===== src/rtl/cpu_pkg.sv =====
// Shared CPU memory-map constants and the PC unit state type.
// Reused by the instruction memory, CP0 and next-PC logic.
package cpu_pkg;

  localparam logic [31:0] RESET_VEC  = 32'h0000_3000;
  localparam logic [31:0] EXC_VEC    = 32'h0000_4180;
  localparam int unsigned IM_DEPTH   = 4096;
  localparam int unsigned WORD_BYTES = 4;

  typedef enum logic {
    PC_RUN  = 1'b0,
    PC_HOLD = 1'b1
  } pc_state_e;

endpackage


===== src/rtl/pc_unit.sv =====
// IF-stage program counter: sequential fetch, stall with captured redirect,
// exception entry / eret return, and a fetch-address-error flag.
module pc_unit
  import cpu_pkg::*;
#(
  parameter int unsigned       WIDTH     = 32,
  parameter logic [WIDTH-1:0]  RESET_VEC = WIDTH'(cpu_pkg::RESET_VEC),
  parameter logic [WIDTH-1:0]  EXC_VEC   = WIDTH'(cpu_pkg::EXC_VEC),
  parameter int unsigned       IM_DEPTH  = cpu_pkg::IM_DEPTH
) (
  input  logic             clk,
  input  logic             reset,
  input  logic             stall,
  input  logic             redirect,
  input  logic [WIDTH-1:0] target,
  input  logic             exc_req,
  input  logic             eret,
  input  logic [WIDTH-1:0] epc,
  output logic [WIDTH-1:0] pc,
  output logic [WIDTH-1:0] pc_plus4,
  output logic             adel,
  output logic             pending
);

  // One extra bit keeps the upper bound from wrapping when the window
  // touches the top of the address space.
  localparam logic [WIDTH:0] RANGE_LO = {1'b0, RESET_VEC};
  localparam logic [WIDTH:0] RANGE_HI = RANGE_LO + (WIDTH+1)'(WORD_BYTES * IM_DEPTH);

  logic [WIDTH-1:0] pc_q, pc_d;
  logic [WIDTH-1:0] pend_target_q, pend_target_d;
  pc_state_e        state_q, state_d;
  logic [WIDTH:0]   pc_ext;

  assign pc_plus4 = pc_q + WIDTH'(WORD_BYTES);

  always_comb begin
    pc_d          = pc_q;
    pend_target_d = pend_target_q;
    state_d       = state_q;
    if (exc_req) begin
      pc_d    = EXC_VEC;
      state_d = PC_RUN;
    end else if (eret) begin
      pc_d    = epc;
      state_d = PC_RUN;
    end else if (stall) begin
      if (redirect) begin
        pend_target_d = target;
        state_d       = PC_HOLD;
      end
    end else if (redirect) begin
      pc_d    = target;
      state_d = PC_RUN;
    end else if (state_q == PC_HOLD) begin
      pc_d    = pend_target_q;
      state_d = PC_RUN;
    end else begin
      pc_d = pc_plus4;
    end
  end

  always_ff @(posedge clk or negedge reset) begin
    if (!reset) begin
      pc_q          <= RESET_VEC;
      pend_target_q <= '0;
      state_q       <= PC_RUN;
    end else begin
      pc_q          <= pc_d;
      pend_target_q <= pend_target_d;
      state_q       <= state_d;
    end
  end

  assign pc_ext  = {1'b0, pc_q};
  assign adel    = (pc_q[1:0] != 2'b00) || (pc_ext < RANGE_LO) || (pc_ext >= RANGE_HI);
  assign pc      = pc_q;
  assign pending = (state_q == PC_HOLD);

endmodule


===== config.mk =====
export PLATFORM = ihp-sg13g2
export DESIGN_NAME = pc_unit
export DESIGN_NICKNAME = d
export VERILOG_FILES = /design/src/rtl/cpu_pkg.sv /design/src/rtl/pc_unit.sv
export SDC_FILE = /design/constraint.sdc
export NUM_CORES = 1
export LEC_CHECK = 0
export BUFFER_PORTS_ARGS = -buffer_cell sg13g2_buf_2
export CAP_MARGIN = 20
export CORE_UTILIZATION = 30
export DETAILED_ROUTE_END_ITERATION = 8
export GPL_TIMING_DRIVEN = 0
export HOLD_SLACK_MARGIN = 0.08
export SLEW_MARGIN = 30
export SYNTH_ARGS = -nofsm -noshare
export SYNTH_HDL_FRONTEND = slang
export SYNTH_SLANG_ARGS = --single-unit

===== constraint.sdc =====
create_clock -name clk -period 1.7 [get_ports clk]
set_clock_uncertainty 0.1 [all_clocks]
set_input_delay 0.085 -clock clk [delete_from_list [all_inputs] [get_ports clk]]
set_output_delay 0.085 -clock clk [all_outputs]
set_load 0.03 [all_outputs]

==> results of run 1 <==
layer usage:
| metal | GRT usage, % | vias to the layer above |
|---|---|---|
| Metal4 | 0.492 | 11 |
| Metal3 | 15.3 | 313 |
| Metal2 | 23.0 | 2537 |
| Metal1 | - | 2636 |
| Metal5 | 0 | - |
synth_stat cells (8+ instances only):
cell type  instances  area share [%]
buf_2              8            0.90
nand2_1           36             3.2
nor2_1            32             2.9
a221oi_1          27             4.8
nor3_1            22             2.5
nand3_1           27             3.0
nand2b_1          16             1.8
buf_1             43             3.9
dfrbpq_1          65              39
a21oi_1           20             2.2
o21ai_1           45             5.0
nand4_1           19             2.6
a22oi_1           12             1.6
nand3b_1           8             1.3
nor2b_1           10             1.1
inv_1             30             2.0
or2_1             12             1.3
xnor2_1           21             3.8
and2_1            11             1.2
nor4_1            10             1.3
mux2_1            37             8.3
repair_timing:
| item | CTS | global route |
|---|---|---|
| setup buffers | 45 | 26 |
| pin swaps | 21 | 21 |
| endpoints found under the setup margin | 18 | 33 |
| resized for setup | 32 | 34 |
| hold buffers | 68 | 0 |
| endpoints found under the hold margin | 67 | 0 |
sequential cells by signal, indices dropped and copies added, names as in the netlist:
register,count
pc,32
pend_target_q,32
pending,1
final timing paths:
kind / start / endpoint / slack (ns) / depth (start not counted)
min reg2reg: pend_target_q[13] / pend_target_q[13] / 0.19 / 2
max reg2reg: pc[21] / pc[27] / -0.07 / 13
max: pc[21] / pc_plus4[31] / -0.12 / 9
min in group asynchronous: reset / pend_target_q[4] / 0.41 / 3
min: eret / pc[29] / 0.10 / 4
max in group asynchronous: reset / pc[17] / 0.39 / 5
worst reg2reg max path, delay by kind of cell (launching register included):
family | cells | stage delay (ns)
buffers and inverters | 8 | 0.62
AND/OR/NAND/NOR | 3 | 0.47
XOR/XNOR | 1 | 0.14
AO/OA/AOI/OAI | 1 | 0.11
flip-flops | 1 | 0.19
area by class of cell:
cell class                 instances  area [um2]
clock buffer                      17         749
sequential                        65        3220
buffer                            53         530
multi-input combinational        387        4300
timing repair buffer             312        3240
fill                            1635       14300
clock inverter                    15        81.6
inverter                          30         163
cell families after synthesis:
| family | after synthesis |
|---|---|
| mux | 37 |
| xor+xnor | 26 |
| simple gates | 217 |
| compound gates | 107 |
| buf+inv | 88 |
| flops | 65 |
stage by stage:
step | setup slack [ns] | utilization, % | power [mW] | hold WS (ns) | area [um2]
CTS | -0.0900 | 45.0 | 5.44 | 0.0846 | 12000
finish | -0.119 | 46.2 | 5.47 | 0.103 | 12300
floorplan | 0.0670 | - | 2.91 | 0.0820 | 8090
detailed placement | -0.292 | 36.1 | 3.26 | 0.171 | 9620
global placement | -0.0374 | 34.9 | 3.22 | 0.169 | 9300
global route | -0.213 | 46.2 | 5.64 | 0.121 | 12300
power by group through the flow:
stage / clock network [mW] / logic, mW / registers [mW]
after CTS: 2.07 / 0.939 / 2.43
final: 2.06 / 0.972 / 2.44
after floorplan: 0 / 0.445 / 2.46
after global placement: 0 / 0.788 / 2.43
after detailed placement: 0 / 0.822 / 2.44
after global routing: 2.14 / 1.04 / 2.46
layout by cell type, fill, tap and decap left out, types with 8 or more instances in the layout:
cell | synthesis | routed
nand2_1 | 36 | 34
and2_1 | 11 | 11
buf_8 | 5 | 12
buf_2 | 8 | 143
nand4_1 | 19 | 19
buf_4 | 2 | 9
buf_1 | 43 | 134
inv_1 | 30 | 45
nand3b_1 | 8 | 8
o21ai_1 | 45 | 45
dfrbpq_2 | 0 | 20
nand2b_1 | 16 | 16
a22oi_1 | 12 | 12
nor3_1 | 22 | 20
xnor2_1 | 21 | 21
nand3_1 | 27 | 27
dlygate4sd3_1 | 0 | 67
or2_1 | 12 | 12
a21oi_1 | 20 | 19
a221oi_1 | 27 | 27
nor2b_1 | 10 | 10
dfrbpq_1 | 65 | 45
buf_16 | 0 | 16
mux2_1 | 37 | 37
nor2_1 | 32 | 30
==> metrics.txt, run 1 <==
Max Cap Viol=0; TritonCTS clock tree=built; CP Launch Type=flip-flop; Top Ports=136; Iter 0 DRT Violations=393; WP data arrival=1.63 ns; Hold Path Class=input pin to flip-flop; simple-gate portion of the synthesized area=24.9%; Period Utilization, post-route=107%; Metal3 WL post-DR=12900 um; gr usage total=9.49%; Clk pwr share=37.6%; H-Tree Depth=4; Int Pwr=4.24 mW; Slew Limit Fails=0; Metal2 WL=13500 um; combinational fraction of design power=17.8%; largest family of logic cells by synthesized area=simple AND/OR/NAND/NOR gates; ys flop type=dfrbpq_1; port bufs=133; Remaining Overflow, GRT=0; Crit Path Max Fanout=6; DIE AREA=39700 um2; Core Region=26600 um2; CP max-delay cell=dfrbpq_2; TritonCTS Buffers=17; Slew @ Worst Pin=0.312 ns; Total Routed Length=28700 um; compound-cell area share of the yosys netlist=14.2%; Worst setup EP type=output port; DRC viols=0; top sig layer=Metal5; CP most frequent cell=buf_2; Clock Pin Slew Worst Setup and Hold Paths=0.03 ns; status=finished, violations left; Post-Layout Cell Count=879; setup TNS=-0.545 ns; dpl cells=717; num rows=43; synthesized area=8090 um2; final setup fails=7; Tap Count=0; Max-slew headroom=87.6%; pwr/cell area=445 nW/um2; XOR/XNOR share of the synthesized area=4.66%; die height=199 um; post-route setup slack=-0.119 ns; largest net degree at the start of global routing=17; maximum vdd drop=0.0160 V; FMAX=550 MHz; initial core utilization=30.4%; dpl hpwl=21700 um; initial antenna violation count=0; RSZ-0062 raised after global routing=true; Seq/Total Area, Yosys=39.4%; WP data required=1.51 ns; Clk Latency, worst-skew pair=0.30 ns; Final Wtd Congestion=0.523; syn nets=610; final hold viol count=0; static leakage=981 nW; yosys warns=1; Area Growth Syn to Fin=51.8%; failing checks=max-fanout violations, negative setup slack; Unique masters post-synth=31; vias in the first global route=5350; Final nets=936; peak per-stage delay on the critical path=0.19 ns; max-fanout violation count=1; cells after synthesis=540; Tmin final=1.82 ns; routed wl Metal4=2180 um; vias per cell=6.25; first-pass GRT wire length=40700 um; routed vias=5497; clock root cell=buf_8; ANT cells=0; share of power burned in registers=44.6%; Sw Ratio=22.5%; Synth Register Bits=65; delay-heaviest family, CP=simple AND/OR/NAND/NOR gates; mean post-synth cell area=15.0 um2; Setup CP Type=flip-flop to output port; share of cells above drive strength 1=24.6%; Die Width=199 um; WL/cell=32.6 um; CTS Sinks=65; Buf/Inv on CP=4; crit-path cells=buf_8 -> and4_1 -> nand4_1 -> buf_2 -> nor4_2 -> buf_4 -> nand3_1 -> xnor2_1 -> buf_2; post-synthesis mux area share=8.30%; switching power=1.23 mW; clock buffer depth=2; drt first pass iters=5; antenna viol nets, final=0
Note: power is estimated with default switching activity, not from simulation.
==> run 2: changes to the inputs <==
==> constraint.sdc (replaced) <==
create_clock -name clk -period 1.7 [get_ports clk]
set_clock_uncertainty 0.1 [all_clocks]
set_input_delay 0.34 -clock clk [delete_from_list [all_inputs] [get_ports clk]]
set_output_delay 0.34 -clock clk [all_outputs]
set_load 0.03 [all_outputs]
==> run 2 against run 1 <==
The flow still finishes with violations (max-fanout violations, negative setup slack). Critical path depth increased by 6. Register-to-register slack got worse by 0.13 ns. Maximum frequency decreased by 7.0%. Count of clock-buffer cells in the layout unchanged. Sequential power about the same. Sequential share of layout area increased by 1.1 points. Critical path type unchanged. Largest power group unchanged. Via count decreased by 0.27%. Critical endpoint is now pc[9]. Highest routed layer unchanged.
==> metrics.txt, run 2 (synthesis results as in run 1) <==
status=finished, violations left (unchanged); failing checks=max-fanout violations, negative setup slack (unchanged); Clock Pin Slew Worst Setup and Hold Paths=0.03 ns (about the same); routed vias=5482 (was 5497); CTS Sinks=65 (unchanged); Top Ports=136 (unchanged); Metal2 WL=13500 um (about the same); Slew Limit Fails=0 (unchanged); Worst setup EP type=output port (unchanged); port bufs=133 (unchanged); Setup CP Type=flip-flop to output port (unchanged); Total Routed Length=29500 um (was 28700 um); Max Cap Viol=0 (unchanged); design area=11900 um2 (was 12300 um2); dpl hpwl=21600 um (was 21700 um); R2R Path End=pc[26] (was pc[27]); share of cells above drive strength 1=29.0% (was 24.6%); Final nets=925 (was 936); Max-slew headroom=83.7% (was 87.6%); Remaining Overflow, GRT=0 (unchanged); R2R depth=17 (was 13); final setup fails=25 (was 7); Slew @ Worst Pin=0.408 ns (was 0.312 ns); commonest non-fill, non-tap cell in the layout=buf_1 (was buf_2); Fin Hold WS=0.129 ns (was 0.103 ns); H-Tree Depth=4 (unchanged); antenna viol nets, final=0 (unchanged); clock buffer depth=2 (unchanged); static leakage=1000 nW (was 981 nW); Period Utilization, post-route=115% (was 107%); Cells on Worst Hold Path=3 (was 4); Core Region=26600 um2 (unchanged); Iter 0 DRT Violations=489 (was 393); Hold Path Class=input pin to flip-flop (unchanged); vias in the first global route=5360 (was 5350); TritonCTS clock tree=built (unchanged); DP Area=9660 um2 (was 9620 um2); FF-to-FF Start=pc[18] (was pc[21]); largest net degree at the start of global routing=17 (unchanged); WL/cell=34.0 um (was 32.6 um); WP data required=1.26 ns (was 1.51 ns); initial core utilization=30.4% (unchanged); num rows=43 (unchanged); drt first pass iters=4 (was 5); initial antenna violation count=0 (unchanged); FMAX=511 MHz (was 550 MHz); post-route setup slack=-0.256 ns (was -0.119 ns); first-pass GRT wire length=41400 um (was 40700 um); DIE AREA=39700 um2 (unchanged); Area Growth Syn to Fin=46.6% (was 51.8%); Metal3 WL post-DR=13100 um (was 12900 um); Final Wtd Congestion=0.508 (was 0.523); clock root cell=buf_8 (unchanged); maximum vdd drop=0.0106 V (was 0.0160 V); die height=199 um (unchanged); TritonCTS Buffers=17 (unchanged); WHS Endpoint=pc[6] (was pc[29]); DRC viols=0 (unchanged); final hold viol count=0 (unchanged); routed wl Metal4=2760 um (was 2180 um); Hold Crit Start=epc[6] (was eret); RSZ-0062 raised after global routing=true (unchanged); Tap Count=0 (unchanged); WP data arrival=1.52 ns (was 1.63 ns); reg2reg setup slack=-0.20 ns (was -0.07 ns); pwr/cell area=458 nW/um2 (was 445 nW/um2); Tmin final=1.96 ns (was 1.82 ns); Crit Path Max Fanout=2 (was 6); max-fanout violation count=1 (unchanged); gr usage total=9.65% (was 9.49%); commonest cells after routing, fill and taps aside=172 x buf_1, 148 x buf_2, 45 x inv_1, 45 x o21ai_1 (was 143 x buf_2, 134 x buf_1, 67 x dlygate4sd3_1); CP Launch Type=flip-flop (unchanged); Die Width=199 um (unchanged); Clk Latency, worst-skew pair=0.30 ns (about the same); ANT cells=0 (unchanged); vias per cell=6.32 (was 6.25)
## run 2: cell count changes in the layout (fill, tap and decap cells not counted), sizes merged
| cell | before | now |
|---|---|---|
| buf | 314 | 371 |
| dlygate4sd2 | 1 | 0 |
| dlygate4sd3 | 67 | 0 |
## run 2: worst max path at each step
stage           from            to  slack [ns]
3_5_place_dp    eret        pc[16]       -0.60
2_1_floorplan  pc[3]  pc_plus4[31]       -0.11
5_1_grt        pc[9]         pc[9]       -0.35
4_1_cts        pc[8]  pc_plus4[30]       -0.25
3_3_place_gp   pc[3]  pc_plus4[31]       -0.31
6_report       pc[9]         pc[9]       -0.26
## run 2: critical path, cell delays in order (launching register included)
cell and delay, ns:
dfrbpq_2 0.19, buf_1 0.07, buf_1 0.07, buf_1 0.07
buf_1 0.07, buf_1 0.07, buf_1 0.07, buf_1 0.07
buf_1 0.07, buf_1 0.06, buf_1 0.06, buf_1 0.06
buf_1 0.06, buf_1 0.06, buf_2 0.08, buf_8 0.07
## run 2: through the flow
stage / cells / util (%) / power (mW) / setup TNS [ns] / setup slack [ns]
detailed placement: 717 / 36.3 / 3.27 / -17.01 / -0.598
global route: 868 / 44.6 / 5.60 / -6.56 / -0.346
global placement: 673 / 35.1 / 3.23 / -4.23 / -0.307
CTS: 828 / 43.1 / 5.39 / -4.34 / -0.255
floorplan: 540 / - / 2.92 / -0.225 / -0.111
finish: 868 / 44.6 / 5.43 / -3.99 / -0.256
## run 2: layout make-up
class                      instances  area (um2)
buffer                            40         337
timing repair buffer             314        2940
multi-input combinational        387        4350
fill                            1629       14700
clock inverter                    15        81.6
inverter                          30         163
clock buffer                      17         749
sequential                        65        3240
## run 2: timing repair
item,CTS,global route
setup buffers,92,60
resized for setup,80,38
endpoints found under the setup margin,44,48
hold buffers,0,0
pin swaps,42,37
## run 2: report_power, final
part           switching (mW)  internal [mW]  total (mW)
Sequential              0.110           2.35        2.46
Combinational           0.504          0.406       0.909
Clock                   0.630           1.43        2.06
## run 2: per-layer routing
metal,vias to the layer above,share of wire (%),GRT usage (%)
Metal5,-,0.44,0.0623
Metal4,12,9.4,1.26
Metal2,2513,46,22.6
Metal3,343,45,15.5
Metal1,2614,-,-
==> run 3: changes to the inputs <==
--- a/config.mk
+++ b/config.mk
@@ -8,6 +8,7 @@
 export BUFFER_PORTS_ARGS = -buffer_cell sg13g2_buf_2
 export CAP_MARGIN = 20
 export CORE_UTILIZATION = 30
+export CTS_BUF_LIST = sg13g2_buf_8
 export DETAILED_ROUTE_END_ITERATION = 8
 export GPL_TIMING_DRIVEN = 0
 export HOLD_SLACK_MARGIN = 0.08
==> run 3 against run 2 <==
Flip-flop and latch count unchanged. Count of clock-buffer cells in the layout unchanged. Non-clock buffer count down 6. The flow still finishes with violations (max-fanout violations, negative setup slack). Cell count down 0.69%. Maximum frequency up 3.5%. Register-to-register slack better by 0.12 ns. Largest cell class unchanged. Worst setup slack better by 0.065 ns. Global-route usage up 0.052 points. Die area unchanged.
==> metrics.txt, run 3 (synthesis results as in run 1) <==
status=finished, violations left (unchanged); failing checks=max-fanout violations, negative setup slack (unchanged); Core Util, Final=42.9% (was 44.6%); Final Wtd Congestion=0.508 (unchanged); post-route setup slack=-0.190 ns (was -0.256 ns); first-pass GRT wire length=41500 um (was 41400 um); Max-slew headroom=87.8% (was 83.7%); Clock Pin Slew Worst Setup and Hold Paths=0.03 ns (about the same); WL/cell=33.9 um (was 34.0 um); final hold viol count=0 (unchanged); Setup CP Type=flip-flop to output port (unchanged); pwr/cell area=406 nW/um2 (was 458 nW/um2); commonest non-fill, non-tap cell in the layout=buf_1 (unchanged); ANT cells=0 (unchanged); final setup fails=23 (was 25); Max Cap Viol=0 (unchanged); vias per cell=6.29 (was 6.32); FMAX=529 MHz (was 511 MHz); CTS Sinks=65 (unchanged); dpl hpwl=21600 um (unchanged); WP data required=1.26 ns (about the same); vias in the first global route=5313 (was 5360); Hold Crit Start=pend_target_q[13] (was epc[6]); routed wl Metal4=2580 um (was 2760 um); WP data arrival=1.45 ns (was 1.52 ns); Top Ports=136 (unchanged); FF-to-FF Start=pc[15] (was pc[18]); initial antenna violation count=0 (unchanged); R2R depth=16 (was 17); clock root cell=buf_8 (unchanged); antenna viol nets, final=0 (unchanged); Metal2 WL=13500 um (about the same); port bufs=133 (unchanged); max-fanout violation count=1 (unchanged); fill count=1682 (was 1629); maximum vdd drop=0.00442 V (was 0.0106 V); Final nets=919 (was 925); Slew Limit Fails=0 (unchanged); post-place setup slack=-0.598 ns (unchanged); Post-CTS Hold Fix Bufs=0 (unchanged); Iter 0 DRT Violations=400 (was 489); die height=199 um (unchanged); routed vias=5421 (was 5482); static leakage=1010 nW (was 1000 nW); Period Utilization, post-route=111% (was 115%); largest net degree at the start of global routing=17 (unchanged); gr usage total=9.70% (was 9.65%); Crit Path Max Fanout=6 (was 2); CP Launch Type=flip-flop (unchanged); RSZ-0062 raised after global routing=true (unchanged); TritonCTS Buffers=17 (unchanged); Total Routed Length=29200 um (was 29500 um); Tap Count=0 (unchanged); R2R Path End=pc[20] (was pc[26]); Worst setup EP type=output port (unchanged); clock buffer depth=2 (unchanged); commonest cells after routing, fill and taps aside=169 x buf_1, 148 x buf_2, 45 x inv_1, 45 x o21ai_1 (was 172 x buf_1, 148 x buf_2, 45 x inv_1, 45 x o21ai_1); Hold Path Class=flip-flop to flip-flop (was input pin to flip-flop); multi-input combinational cell area=4360 um2 (was 4350 um2); Area Growth Syn to Fin=41.0% (was 46.6%); DIE AREA=39700 um2 (unchanged); num rows=43 (unchanged); Metal3 WL post-DR=13100 um (about the same); Tmin final=1.89 ns (was 1.96 ns); reg2reg setup slack=-0.08 ns (was -0.20 ns); Die Width=199 um (unchanged); Reg area=3240 um2 (unchanged); Slew @ Worst Pin=0.307 ns (was 0.408 ns); share of cells above drive strength 1=29.0% (about the same); initial core utilization=30.4% (unchanged); Clk Latency, worst-skew pair=0.23 ns (was 0.30 ns); WHS Endpoint=pend_target_q[13] (was pc[6]); Remaining Overflow, GRT=0 (unchanged); H-Tree Depth=4 (unchanged); TritonCTS clock tree=built (unchanged); drt first pass iters=5 (was 4); DRC viols=0 (unchanged); Cells on Worst Hold Path=2 (was 3); Core Region=26600 um2 (unchanged)
-- run 3: how the worst max path moves through the flow --
stage	startpoint	endpoint	slack, ns	cells past startpoint
3_5_place_dp	eret	pc[16]	-0.60	11
5_1_grt	pc[20]	pc_plus4[31]	-0.30	8
2_1_floorplan	pc[3]	pc_plus4[31]	-0.11	7
6_report	pc[20]	pc_plus4[31]	-0.19	8
3_3_place_gp	pc[3]	pc_plus4[31]	-0.31	8
4_1_cts	pc[2]	pc_plus4[30]	-0.20	9
-- run 3: worst max-delay path, stage by stage (launching register included) --
cell,delay [ns]
dfrbpq_2,0.21
nand4_1,0.13
buf_2,0.12
or2_1,0.15
nor4_2,0.16
buf_1,0.12
nand3_1,0.10
xnor2_1,0.11
buf_2,0.12
-- run 3: layout make-up --
cell class | instances | share of cell area (%)
sequential | 65 | 28.4
multi-input combinational | 387 | 38.2
clock inverter | 15 | 0.716
timing repair buffer | 309 | 24.9
clock buffer | 17 | 3.51
inverter | 30 | 1.43
buffer | 39 | 2.93
-- run 3: report_power, final --
group / switching, mW / internal, mW / total [mW]
sequential: 0.107 / 2.35 / 2.46
clock: 0.522 / 0.754 / 1.28
combinational: 0.499 / 0.401 / 0.900
-- run 3: repair_timing --
action,4_1_cts,5_1_grt
endpoints found under the setup margin,49,65
pin swaps,39,35
resized for setup,82,34
setup buffers,89,58
-- run 3: per-layer routing --
| layer | vias up | GRT usage (%) | share of wire (%) |
|---|---|---|---|
| Metal1 | 2596 | - | - |
| Metal2 | 2474 | 23.3 | 46 |
| Metal3 | 343 | 15.4 | 45 |
| Metal4 | 8 | 1.06 | 8.8 |
| Metal5 | - | 0 | 0.16 |
-- run 3: through the flow --
stage	cells	cell area (um2)	hold slack (ns)	total power, mW	setup TNS (ns)
2_1_floorplan	540	8140	0.163	2.92	-0.225
3_3_place_gp	673	9340	0.172	3.23	-4.23
3_5_place_dp	717	9660	0.180	3.27	-17.01
4_1_cts	824	11100	0.182	4.59	-2.15
5_1_grt	862	11400	0.182	4.79	-4.82
6_report	862	11400	0.187	4.63	-2.36
